===== src/rtl/deck_shuffler.sv =====
// rtl/deck_shuffler.sv - in-place card deck shuffler over a single-port synchronous RAM
// MODE 0 draws swap partners from a Galois LFSR with rejection sampling; MODE 1 reverses the deck.
module deck_shuffler #(
  parameter int          DATA_W    = 6,
  parameter int          ADDR_W    = 6,
  parameter int          DECK_SIZE = 52,
  parameter int          BASE_ADDR = 0,
  parameter int          MODE      = 0,
  parameter logic [15:0] SEED      = 16'hACE1
) (
  input  logic              clock,
  input  logic              reset,
  input  logic              start,
  input  logic              abort,
  input  logic [15:0]       seed_in,
  input  logic [DATA_W-1:0] mem_rdata,
  output logic [ADDR_W-1:0] mem_addr,
  output logic [DATA_W-1:0] mem_wdata,
  output logic              mem_we,
  output logic              busy,
  output logic              done
);

  typedef enum logic [3:0] {
    IDLE, DRAW, CHK, RD_I, RD_J, CAP_J, WR_J, WR_I, NEXT, DONE
  } stateT;

  localparam logic [ADDR_W-1:0] LAST_IDX  = ADDR_W'(DECK_SIZE - 1);
  localparam logic [ADDR_W-1:0] BASE      = ADDR_W'(BASE_ADDR);
  localparam logic [ADDR_W-1:0] ONE       = ADDR_W'(1);
  localparam logic [ADDR_W:0]   DECK_LEN  = (ADDR_W + 1)'(DECK_SIZE);
  localparam logic [ADDR_W:0]   ONE_WIDE  = (ADDR_W + 1)'(1);
  localparam logic [15:0]       LFSR_MASK = 16'hB400;

  stateT             state, stateNext;
  logic              startPrev;
  logic              abortSeen;
  logic [ADDR_W-1:0] idxI;
  logic [ADDR_W-1:0] idxJ;
  logic [ADDR_W-1:0] rangeMask;
  logic [ADDR_W-1:0] cand;
  logic [15:0]       lfsr;
  logic [15:0]       lfsrStep;
  logic [DATA_W-1:0] cardI;
  logic [DATA_W-1:0] cardJ;
  logic              startAccept;
  logic              drawOk;
  logic              lastCard;
  logic              abortHit;

  // Smear the top set bit of i downward: smallest 2^k-1 that covers i.
  always_comb begin
    rangeMask = idxI;
    for (int s = 1; s < ADDR_W; s = s * 2) begin
      rangeMask = rangeMask | (rangeMask >> s);
    end
  end

  assign lfsrStep    = lfsr[0] ? ((lfsr >> 1) ^ LFSR_MASK) : (lfsr >> 1);
  assign cand        = lfsr[ADDR_W-1:0] & rangeMask;
  assign drawOk      = (MODE == 1) || (cand <= idxI);
  assign abortHit    = abortSeen | abort;
  assign startAccept = (state == IDLE) && start && !startPrev;

  always_comb begin
    lastCard = 1'b0;
    if (MODE == 1) begin
      lastCard = ({1'b0, idxI} - ONE_WIDE) <= (DECK_LEN - {1'b0, idxI});
    end else begin
      lastCard = (idxI == ONE);
    end
  end

  always_ff @(posedge clock or posedge reset) begin
    if (reset) begin
      state <= IDLE;
    end else begin
      state <= stateNext;
    end
  end

  always_comb begin
    stateNext = state;
    mem_addr  = '0;
    mem_wdata = '0;
    mem_we    = 1'b0;
    busy      = (state != IDLE) && (state != DONE);
    done      = (state == DONE);
    case (state)
      IDLE:  if (startAccept) stateNext = DRAW;
      DRAW:  if (drawOk) stateNext = CHK;
      CHK:   stateNext = (idxJ == idxI) ? NEXT : RD_I;
      RD_I: begin
        mem_addr  = BASE + idxI;
        stateNext = RD_J;
      end
      RD_J: begin
        mem_addr  = BASE + idxJ;
        stateNext = CAP_J;
      end
      CAP_J: stateNext = WR_J;
      WR_J: begin
        mem_addr  = BASE + idxJ;
        mem_wdata = cardI;
        mem_we    = 1'b1;
        stateNext = WR_I;
      end
      WR_I: begin
        mem_addr  = BASE + idxI;
        mem_wdata = cardJ;
        mem_we    = 1'b1;
        stateNext = NEXT;
      end
      NEXT: begin
        if (abortHit) begin
          stateNext = IDLE;
        end else if (lastCard) begin
          stateNext = DONE;
        end else begin
          stateNext = DRAW;
        end
      end
      DONE:  if (!start) stateNext = IDLE;
      default: stateNext = IDLE;
    endcase
  end

  // Abort is only acted on in NEXT, so a swap in flight always finishes.
  always_ff @(posedge clock or posedge reset) begin
    if (reset) begin
      startPrev <= 1'b0;
      abortSeen <= 1'b0;
      idxI      <= '0;
      idxJ      <= '0;
      lfsr      <= SEED;
      cardI     <= '0;
      cardJ     <= '0;
    end else begin
      startPrev <= start;
      if (startAccept || state == NEXT) begin
        abortSeen <= 1'b0;
      end else if (abort) begin
        abortSeen <= 1'b1;
      end
      case (state)
        IDLE: begin
          if (startAccept) begin
            idxI <= LAST_IDX;
            lfsr <= (seed_in == 16'h0000) ? SEED : seed_in;
          end
        end
        DRAW: begin
          if (MODE == 1) begin
            idxJ <= LAST_IDX - idxI;
          end else begin
            lfsr <= lfsrStep;
            if (drawOk) idxJ <= cand;
          end
        end
        RD_J:  cardI <= mem_rdata;
        CAP_J: cardJ <= mem_rdata;
        NEXT: begin
          if (!abortHit && !lastCard) idxI <= idxI - ONE;
        end
        default: ;
      endcase
    end
  end

endmodule


===== config.mk =====
export PLATFORM = asap7
export DESIGN_NAME = deck_shuffler
export DESIGN_NICKNAME = d
export VERILOG_FILES = /design/src/rtl/deck_shuffler.sv
export SDC_FILE = /design/constraint.sdc
export NUM_CORES = 1
export LEC_CHECK = 0
export ABC_AREA = 1
export BUFFER_PORTS_ARGS = -buffer_cell BUFx2_ASAP7_75t_R
export CAP_MARGIN = 20
export CELL_PAD_IN_SITES_DETAIL_PLACEMENT = 1
export CELL_PAD_IN_SITES_GLOBAL_PLACEMENT = 1
export CORE_MARGIN = 2.5
export CORE_UTILIZATION = 40
export CORNER = BC
export DETAILED_ROUTE_END_ITERATION = 12
export GPL_TIMING_DRIVEN = 0
export PLACE_DENSITY = 0.81
export SETUP_SLACK_MARGIN = 40.0
export SYNTH_ARGS = -nofsm -noshare
export SYNTH_HDL_FRONTEND = slang
export SYNTH_SLANG_ARGS = --single-unit

===== constraint.sdc =====
# times in ps, capacitances in fF
create_clock -name clock -period 620 [get_ports clock]
set_clock_uncertainty 15 [all_clocks]
set_input_delay 124 -clock clock [delete_from_list [all_inputs] [get_ports clock]]
set_output_delay 124 -clock clock [all_outputs]
set_load 2 [all_outputs]

Yosys cells after proc, flatten, opt, wreduce, memory -nomap -nowiden
Cells that the tools add are included.

cells by class
  add/sub/neg operators = 1
  $lt $le $gt $ge = 1
  equality and inequality tests = 16
  mux-type cells = 19
  bitwise gates (word level) = 6
  reductions and logical operators = 21

operators with widths
  cell                                                                 number
  16-bit 2-to-1 mux                                                    3
  4-bit case mux with 10 select lines                                  1
  6-bit case mux with 2 select lines                                   3
  16-bit case mux with 2 select lines                                  1
  4-bit 2-to-1 mux                                                     6
  4-bit by 3-bit == test with 1-bit output (second input constant)     4
  16-bit logical NOT                                                   1
  6-bit 2-to-1 mux                                                     2
  4-bit by 2-bit == test with 1-bit output (second input constant)     2
  4-bit == test (second input constant)                                2
  6-bit AND                                                            1
  6-bit by 1-bit == test with 1-bit output (second input constant)     1
  6-bit == test                                                        1
  6-bit less-or-equal comparator                                       1
  2-bit inequality test (second input constant)                        3
  6-bit by 2-bit OR with 6-bit output                                  1
  6-bit by 4-bit OR with 6-bit output                                  1
  6-bit by 5-bit OR with 6-bit output                                  1
  3-bit AND reduction                                                  2
  2-bit nonzero test                                                   3
  2-bit OR reduction                                                   3
  6-bit by 1-bit subtractor with 6-bit output (second input constant)  1
  4-bit by 1-bit == test with 1-bit output (second input constant)     1
  1-bit logical AND                                                    4
  10 further kinds                                                     15

word-level totals
  register bits after elaboration = 46
  input bits = 26
  output and inout bits = 15
  word-level logic and storage cells = 72

Logic depth before layout (Yosys ltp)
Gate-level depths: netlist of run 1.

  depth in word-level cells = 7
  mapped depth = 9
  mapped depth without buffers = 9

Worst setup path after synthesis of run 1
Ideal clock, no wire load.

  kind = register to output
  start = register state[3]
  end = output port mem_addr[0]
  arrival time = 145.2 ps
  required time = 481.0 ps
  setup slack = 335.8 ps
  cell stages (with the launch flop) = 5
  path buffers = 1
  cells stage by stage = DFFASRHQNx1 -> INVx1 -> NOR2x1 -> BUFx2 -> AO32x1

on the way
  word-level cells in the longest chain between the ends = 3
  elaborated cells between the ends (all ways) = 7
  those cells by class = eq/ne: 4; mux: 1; reduce/logical: 2

RTL lines
  what                                                                                                  RTL line  text
  start: declaration                                                                                    35        stateT state, stateNext;
  start signal: assignment                                                                              78        state <= stateNext;
  4-bit by 3-bit == test with 1-bit output or 4-bit by 2-bit == test with 1-bit output (tied branches)  89        case (state)
  2-bit OR reduction (no source line)                                                                   -
  6-bit case mux with 2 select lines (*)                                                                89
  end: declaration                                                                                      17        output logic [ADDR_W-1:0] mem_addr,

Mark *: on every way between the ends. The rest lies on a longest branch, timed or not.

Worst setup path in the final report of run 1
  start = register state[3]
  end = output port mem_addr[4]

The elaborated chain is that of the path after synthesis.

==> run summary, run 1 <==
largest family of logic cells by synthesized area -> compound AO/OA/AOI/OAI gates
kind of critical path -> flop to output port
via/cell ratio -> 6.37
DRC -> 0
switching power total -> 0.365 mW
Yosys Warn Count -> 1
Max clock buf depth -> 2
sequential share of the synthesized area -> 39.7%
Overflow after GRT -> 0
fin. max-slew vios -> 0
H-Tree Depth -> 2
Layout area overhead -> 18.9%
Mapped Area -> 43.9 um^2
first-pass GRT wire length -> 1590 um
Syn Inst Count -> 327
Initial Utilization -> 41.1%
Area contributors post-synth -> DFFASRHQNx1 40%, AO21x1 8.0%, NOR2x1 7.6%, INVx1 4.6%, AND3x1 4.0%
Worst path slowest cell -> DFFASRHQNx1
FP Rows -> 38
Die Wd -> 15.5 um
outcome -> finished, final reports clean
Synth Register Bits -> 46
Avg Cell Area, Syn -> 0.134 um^2
Top cell by count, worst path -> BUFx2
TritonCTS Buffers -> 5
complex-gate fraction of the synthesized area -> 24.1%
Worst Path Arrival -> 225 ps
leak pwr -> 25.9 nW
FF-to-FF path depth -> 8
Worst-Skew Late Latency -> 43 ps
Root Buffer -> BUFx2
fin crit share -> 58.8%
Total Power -> 0.805 mW
Maximum Capacitance Violations -> 0
starting DRC count in detailed routing -> 75
CP Launch Point -> state[3]$_DFFE_PP0P_
Hold Crit Start -> lfsr[4]$_DFFE_PP0P_
crit path time final -> 364 ps
reg2reg setup slack -> 369 ps
vias in the first global route -> 3192
first drt pass iteration count -> 3
antenna viol nets, final -> 0
Synth Flop Type -> DFFASRHQNx1
final setup TNS -> 0 ps
layout cell share with drive strength beyond 1 -> 25.4%
maximum vdd drop -> 4.25 mV
Final Hold Fails -> 0
Simple-Gate Fraction of Synth Area -> 23.1%
synth cell count leaders -> 46 x DFFASRHQNx1, 46 x INVx1, 40 x AO21x1
slew margin rel. -> 64.2%
PwrDens -> 15400 nW/um^2
CTS tree -> built
Core Footprint -> 107 um^2
CP peak stage delay -> 58 ps
fin util -> 48.9%
maximum clock frequency -> 2.75 GHz
CTS resizes -> 0
crit start category -> flop
Die Ht -> 15.5 um
Worst Path Required -> 481 ps
cell taking the most area after synthesis -> DFFASRHQNx1
Ant. Diodes -> 0
crit path cell chain -> INVx1 -> NOR2x1 -> BUFx2 -> AO32x1 -> BUFx2
Worst Hold Path EP -> lfsr[4]$_DFFE_PP0P_
largest net degree at the start of global routing -> 20
synth unique cells -> 34
post-CTS setup buffer count -> 0
placed cell areas -> 51.5 um^2
DRT Wirelength -> 988 um
Internal Power -> 0.440 mW
final setup violating endpoints -> 0
HP Class -> flop to flop
hold-fix buffers at CTS -> 0
NumNets Final -> 447
XOR/XNOR Fraction of Synth Area -> 4.38%
vias -> 3172
CTS sink cnt -> 46
Worst Tran Pin Value -> 114 ps
RSZ-0062 raised after global routing -> no
Max FO, Critical Path -> 10
share of the synthesized area in the top cell type -> 39.7%
DP HPWL -> 808 um
Crit. End Element -> output port
Gate power share -> 63.3%
fin area -> 52.2 um^2
Sw Ratio -> 45.3%
Flop pwr share -> 28.6%
clock share of power -> 8.1%
WP buf/inv -> 3
adder-cell share of the synthesized area -> 0%
RR Endpoint -> idxI[2]$_DFFE_PP0P_
die area -> 240 um^2
IO Pins -> 41
Synth async-reset ratio -> 100%
R2R Path Start -> idxI[3]$_DFFE_PP0P_
GRT Total Usage -> 4.94%
clock-pin slew on the worst setup and hold paths -> 35 ps
CP top delay family -> buffers and inverters
# port buffers -> 40
Worst Hold Path Cells -> 1
GPL Wtd Cong -> 0.558
wire length per cell -> 1.98 um
-- how the worst max path moves through the flow --
stage                               end  slack [ps]  cells past startpoint
floorplan                   mem_addr[0]         336                      4
CTS                         mem_addr[5]         255                      5
global placement    lfsr[0]$_DFFE_PP1P_         306                      2
finish                      mem_addr[4]         256                      5
detailed placement          mem_addr[5]         309                      5
global route                mem_addr[5]         243                      5
-- cell families (layout without fill, tap and decap cells) --
kind of cell	count (synthesis)	after routing
AOI/OAI and AO/OA	99	99
other	1	46
buffers and inverters	64	114
DFF	46	46
and+or+nand+nor	105	105
xor gates and xnor gates	12	12
-- final cells by class --
class / instances / area, um^2
buffer: 15 / 1.55
clock buffer: 6 / 0.598
clock inverter: 2 / 0.190
fill: 772 / 54.7
inverter: 49 / 2.26
multi-input combinational: 216 / 22.7
sequential: 46 / 17.4
tap: 76 / 2.22
tie: 46 / 2.01
timing repair buffer: 42 / 3.32
-- metal layers --
metal  track usage (%)  share of wire (%)  wire, um  vias up
M7                   0                  0         0        -
M5               0.968                2.5        25        0
M4                2.16                9.6        95       23
M1                   -                  -         -     1234
M2                10.2                 37       370     1779
M3                10.5                 50       497      136
M6                   0                  0         0        0
-- power groups by stage --
stage / Clock (mW) / Combinational (mW) / Sequential (mW)
6_report: 0.0655 / 0.510 / 0.230
5_1_grt: 0.0695 / 0.535 / 0.234
4_1_cts: 0.0667 / 0.513 / 0.231
3_5_place_dp: 0 / 0.511 / 0.234
3_3_place_gp: 0 / 0.503 / 0.234
2_1_floorplan: 0 / 0.449 / 0.229
-- per-stage QoR --
stage	hold slack, ps	worst slack [ps]	instances
6_report	24.6	256	498
5_1_grt	26.2	243	498
4_1_cts	24.8	255	498
3_5_place_dp	23.9	309	490
3_3_place_gp	23.3	306	488
2_1_floorplan	21.9	336	372
-- flip-flops by register name, summed over array words and instances, names as in the netlist --
signal / flops
cardJ: 6
startPrev: 1
cardI: 6
state: 4
idxI: 6
idxJ: 6
abortSeen: 1
lfsr: 16
-- cell usage in the layout (no fill, tap or decap), types with 4 or more instances in the layout --
cell type    instances
OAI21x1             14
AOI22x1              8
TIEHIx1             46
AND2x4               4
DFFASRHQNx1         46
INVx1               46
NAND2x1             16
NOR3x1               5
BUFx2               53
OA21x2               9
AOI21x1             10
XOR2x2               8
AO21x1              40
NOR2x1              38
AND2x2              11
AND3x1              20
XNOR2x2              4
OR4x1                5
AO32x1              12
Power figures use the tool's default switching activity.
==> inputs of run 2 (changes only) <==
clock period = 345 ps   (was 620 ps; I/O delays follow)
==> run summary, run 2 (same netlist as run 1, synthesis figures left out) <==
RR Endpoint -> lfsr[13]$_DFFE_PP1P_ (was idxI[2]$_DFFE_PP0P_)
largest net degree at the start of global routing -> 20 (unchanged)
Final Hold Fails -> 0 (unchanged)
Setup WS pre-CTS -> 88.8 ps (was 309 ps)
Largest register FFs -> 16 (unchanged)
Ant. Diodes -> 0 (unchanged)
DRT Wirelength -> 1010 um (was 988 um)
Root Buffer -> BUFx2 (unchanged)
CTS sink cnt -> 46 (unchanged)
hold-fix buffers at CTS -> 0 (unchanged)
IO Pins -> 41 (unchanged)
Worst Path Required -> 261 ps (was 481 ps)
vias -> 3216 (was 3172)
Worst Path Arrival -> 210 ps (was 225 ps)
# port buffers -> 40 (unchanged)
layout cell share with drive strength beyond 1 -> 26.3% (was 25.4%)
DP HPWL -> 808 um (unchanged)
fin. max-slew vios -> 0 (unchanged)
most frequent cells in the layout -> 52 x BUFx2, 46 x INVx1, 46 x DFFASRHQNx1, 46 x TIEHIx1, 40 x AO21x1 (was 53 x BUFx2, 46 x INVx1, 46 x DFFASRHQNx1, 46 x TIEHIx1, 40 x AO21x1)
NumNets Final -> 451 (was 447)
first drt pass iteration count -> 3 (unchanged)
slew margin rel. -> 63.9% (was 64.2%)
commonest non-fill, non-tap cell in the layout -> BUFx2 (unchanged)
fin crit share -> 85.3%
Worst Hold Path Cells -> 1 (unchanged)
die area -> 240 um^2 (unchanged)
Layout area overhead -> 19.8% (was 18.9%)
R2R Path Start -> state[2]$_DFFE_PP0P_ (was idxI[3]$_DFFE_PP0P_)
crit path cell chain -> INVx1 -> BUFx3 -> NAND2x1 -> NOR2x1 -> AO32x1 -> BUFx2 (was INVx1 -> NOR2x1 -> BUFx2 -> AO32x1 -> BUFx2)
fin area -> 52.7 um^2 (was 52.2 um^2)
Worst-Skew Late Latency -> 43 ps (about the same)
PwrDens -> 27800 nW/um^2 (was 15400 nW/um^2)
Max clock buf depth -> 2 (unchanged)
starting DRC count in detailed routing -> 75 (unchanged)
first-pass GRT wire length -> 1590 um (about the same)
Biggest register -> lfsr (unchanged)
Initial Utilization -> 41.1% (unchanged)
leak pwr -> 26.4 nW (was 25.9 nW)
Overflow after GRT -> 0 (unchanged)
CP peak stage delay -> 49 ps (was 58 ps)
Worst path slowest cell -> DFFASRHQNx1 (unchanged)
antenna viol nets, final -> 0 (unchanged)
Crit. End Element -> output port (unchanged)
kind of critical path -> flop to output port (unchanged)
DRC -> 0 (unchanged)
RSZ-0062 raised after global routing -> no (unchanged)
placed insts -> 490 (unchanged)
final setup violating endpoints -> 0 (unchanged)
Max FO, Critical Path -> 10 (unchanged)
maximum clock frequency -> 3.40 GHz
Die Wd -> 15.5 um (unchanged)
CTS tree -> built (unchanged)
H-Tree Depth -> 2 (unchanged)
Die Ht -> 15.5 um (unchanged)
wire length per cell -> 2.00 um (was 1.98 um)
FF-to-FF path depth -> 10 (was 8)
Worst Tran Pin Value -> 116 ps (was 114 ps)
placed cell areas -> 51.5 um^2 (unchanged)
HP Class -> input port to flop (was flop to flop)
clock-pin slew on the worst setup and hold paths -> 36 ps (was 35 ps)
crit start category -> flop (unchanged)
crit path time final -> 294 ps
final setup TNS -> 0 ps (unchanged)
outcome -> finished, final reports clean (unchanged)
Maximum Capacitance Violations -> 0 (unchanged)
GRT Total Usage -> 4.95% (was 4.94%)
Worst Hold Path EP -> startPrev$_DFF_PP0_ (was lfsr[4]$_DFFE_PP0P_)
via/cell ratio -> 6.41 (was 6.37)
vias in the first global route -> 3207 (was 3192)
maximum vdd drop -> 7.45 mV (was 4.25 mV)
TritonCTS Buffers -> 5 (unchanged)
GPL Wtd Cong -> 0.558 (unchanged)
Hold Crit Start -> start (was lfsr[4]$_DFFE_PP0P_)
Post-Layout Cell Count -> 502 (was 498)
reg2reg setup slack -> 83 ps (was 369 ps)
worst setup slack after layout -> 50.6 ps (was 256 ps)
FP Rows -> 38 (unchanged)
Core Footprint -> 107 um^2 (unchanged)
==> run 2: metrics by stage <==
stage / total power [mW] / utilization [%] / hold WS (ps)
final: 1.46 / 49.3 / 10.1
after global routing: 1.52 / 49.3 / 5.74
after CTS: 1.46 / 48.9 / 8.14
after detailed placement: 1.34 / 48.1 / 23.9
after global placement: 1.32 / 47.7 / 23.3
after floorplan: 1.22 / - / 21.9
==> run 2: layout make-up <==
cell class | count | area (um^2)
sequential | 46 | 17.4
buffer | 15 | 1.56
clock inverter | 2 | 0.190
tie | 46 | 2.01
clock buffer | 6 | 0.598
fill | 780 | 54.3
inverter | 49 | 2.26
multi-input combinational | 216 | 22.7
timing repair buffer | 46 | 3.67
tap | 76 | 2.22
==> run 2: worst max-delay path: cells and delay by family, from the launching register on <==
kind                   cells  cell delay, ps
AOI/OAI and AO/OA          1              30
buffers and inverters      3              54
DFF                        1              49
and+or+nand+nor            2              33
==> run 2: power breakdown <==
group	internal [mW]	switching (mW)
Clock	0.0445	0.0734
Combinational	0.421	0.511
Sequential	0.336	0.0774
Total	0.801	0.662
==> run 2: worst max path at each step <==
stage / start / end / cells after the start
after floorplan: state[3]$_DFFE_PP0P_ / mem_addr[0] / 4
after global placement: reset / lfsr[0]$_DFFE_PP1P_ / 2
after detailed placement: state[3]$_DFFE_PP0P_ / mem_addr[5] / 5
after CTS: state[1]$_DFFE_PP0P_ / mem_addr[5] / 6
after global routing: state[1]$_DFFE_PP0P_ / mem_addr[5] / 6
final: state[1]$_DFFE_PP0P_ / mem_addr[4] / 6
==> run 2: repair_timing <==
item | 4_1_cts | 5_1_grt
endpoints found under the setup margin | 12 | 6
setup buffers | 1 | 3
pin swaps | 0 | 0
cloned | 0 | 0
resized for setup | 0 | 2
==> run 2: metal layers <==
layer | wire [um] | part of all wire [%] | track usage, % | vias up
M7 | 0 | 0 | 0 | -
M6 | 0 | 0 | 0 | 0
M5 | 25 | 2.5 | 0.968 | 0
M4 | 95 | 9.5 | 2.16 | 23
M3 | 509 | 51 | 10.6 | 150
M2 | 375 | 37 | 10.2 | 1801
M1 | - | - | - | 1242
==> inputs of run 3 (changes only) <==
PLACE_DENSITY = default   (was 0.81)
PLACE_DENSITY_LB_ADDON = 0.08   (was default)
==> run summary, run 3 (same netlist as run 1, synthesis figures left out) <==
outcome -> finished, final reports clean (unchanged)
Layout area overhead -> 19.7% (was 19.8%)
commonest non-fill, non-tap cell in the layout -> BUFx2 (unchanged)
Crit. End Element -> output port (unchanged)
Worst Tran Pin Value -> 118 ps (was 116 ps)
NumNets Final -> 451 (unchanged)
Reg area -> 17.4 um^2 (unchanged)
first-pass GRT wire length -> 1620 um (was 1590 um)
busiest grt layer -> M2 (was M3)
GRT Total Usage -> 5.14% (was 4.95%)
slew margin rel. -> 63.3% (was 63.9%)
Final Hold Fails -> 0 (unchanged)
starting DRC count in detailed routing -> 40 (was 75)
Initial Utilization -> 41.1% (unchanged)
CP Launch Point -> state[1]$_DFFE_PP0P_ (unchanged)
HP Class -> input port to flop (unchanged)
Root Buffer -> BUFx2 (unchanged)
crit path time final -> 295 ps (was 294 ps)
most frequent cells in the layout -> 53 x BUFx2, 46 x INVx1, 46 x DFFASRHQNx1, 46 x TIEHIx1, 40 x AO21x1 (was 52 x BUFx2, 46 x INVx1, 46 x DFFASRHQNx1, 46 x TIEHIx1, 40 x AO21x1)
Largest register FFs -> 16 (unchanged)
Max clock buf depth -> 2 (unchanged)
clock-pin slew on the worst setup and hold paths -> 33 ps (was 36 ps)
Die Ht -> 15.5 um (unchanged)
maximum vdd drop -> 6.92 mV (was 7.45 mV)
R2R Path Start -> state[2]$_DFFE_PP0P_ (unchanged)
Overflow after GRT -> 0 (unchanged)
H-Tree Depth -> 2 (unchanged)
IO Pins -> 41 (unchanged)
Multi-input gate area -> 22.7 um^2 (unchanged)
final setup violating endpoints -> 0 (unchanged)
FP Rows -> 38 (unchanged)
first drt pass iteration count -> 3 (unchanged)
PwrDens -> 27700 nW/um^2 (was 27800 nW/um^2)
layout cell share with drive strength beyond 1 -> 26.3% (unchanged)
M2 Track Usage GR -> 10.9% (was 10.2%)
Worst Path Arrival -> 211 ps (was 210 ps)
# port buffers -> 40 (unchanged)
Ant. Diodes -> 0 (unchanged)
maximum clock frequency -> 3.39 GHz (was 3.40 GHz)
kind of critical path -> flop to output port (unchanged)
final setup TNS -> 0 ps (unchanged)
fin util -> 49.2% (was 49.3%)
CTS sink cnt -> 46 (unchanged)
crit start category -> flop (unchanged)
number of fill cells -> 775 (was 780)
vias in the first global route -> 3138 (was 3207)
Max FO, Critical Path -> 10 (unchanged)
Maximum Capacitance Violations -> 0 (unchanged)
GPL Wtd Cong -> 0.534 (was 0.558)
antenna viol nets, final -> 0 (unchanged)
via/cell ratio -> 6.47 (was 6.41)
fin. max-slew vios -> 0 (unchanged)
GR Util M4 -> 2.30% (was 2.16%)
fin crit share -> 85.4% (was 85.3%)
vias -> 3249 (was 3216)
DP HPWL -> 815 um (was 808 um)
RSZ-0062 raised after global routing -> no (unchanged)
CTS tree -> built (unchanged)
DRT Wirelength -> 1020 um (was 1010 um)
Die Wd -> 15.5 um (unchanged)
Hold Crit Start -> start (unchanged)
TritonCTS Buffers -> 5 (unchanged)
wire length per cell -> 2.04 um (was 2.00 um)
Worst Path Required -> 261 ps (about the same)
largest net degree at the start of global routing -> 18 (was 20)
die area -> 240 um^2 (unchanged)
leak pwr -> 26.3 nW (was 26.4 nW)
Core Footprint -> 107 um^2 (unchanged)
DRC -> 0 (unchanged)
Worst-Skew Late Latency -> 44 ps (was 43 ps)
M3 Track Usage GR -> 10.4% (was 10.6%)
Biggest register -> lfsr (unchanged)
[run 3: worst max-delay path, cell delays in order, from the launching register on]
cell         delay (ps)
DFFASRHQNx1          47
INVx1                13
BUFx2                26
NAND2x1              17
NOR2x1               19
AO32x1               30
BUFx2                16
[run 3: repair_timing]
item                                    in CTS  in global routing
endpoints found under the setup margin      12                 12
hold buffers                                 0                  0
gates resized for setup                      0                  1
setup buffers                                1                  3
[run 3: report_power, final]
group	switching, mW	internal, mW	leakage [nW]
registers	0.0770	0.336	5.31
logic	0.516	0.421	20.5
clock network	0.0697	0.0363	0.468
total	0.663	0.793	26.3
[run 3: area by class of cell]
type | instances | area share, %
Tap cell | 76 | 4.21
Tie cell | 46 | 3.82
Sequential cell | 46 | 33.1
Timing Repair Buffer | 46 | 7.10
Inverter | 49 | 4.30
Clock buffer | 6 | 1.03
Multi-Input combinational cell | 216 | 43.2
Clock inverter | 2 | 0.277
Buffer | 15 | 2.94
[run 3: metrics by stage]
step | cells | area, um^2 | hold WS [ps] | total power [mW] | setup WS (ps)
floorplan | 372 | 45.9 | 21.9 | 1.22 | 116
global placement | 488 | 51.0 | 23.0 | 1.34 | 80.7
detailed placement | 490 | 51.5 | 23.5 | 1.35 | 87.8
CTS | 499 | 52.3 | 8.25 | 1.45 | 45.4
global route | 502 | 52.6 | 6.96 | 1.51 | 40.2
finish | 502 | 52.6 | 10.1 | 1.46 | 50.3
[run 3: final timing paths]
path,endpoint,slack (ps),cells past startpoint
min reg2reg,lfsr[4]$_DFFE_PP0P_,24,1
min,startPrev$_DFF_PP0_,10,1
max,mem_addr[0],50,6
max in group asynchronous,lfsr[7]$_DFFE_PP1P_,209,3
min in group asynchronous,cardJ[4]$_DFFE_PP0P_,33,2
max reg2reg,lfsr[10]$_DFFE_PP1P_,87,10
[run 3: metal layers]
| metal | vias up | wire [um] |
|---|---|---|
| M1 | 1242 | - |
| M2 | 1845 | 395 |
| M3 | 133 | 506 |
| M4 | 29 | 91 |
| M5 | 0 | 29 |
| M6 | 0 | 0 |
| M7 | - | 0 |
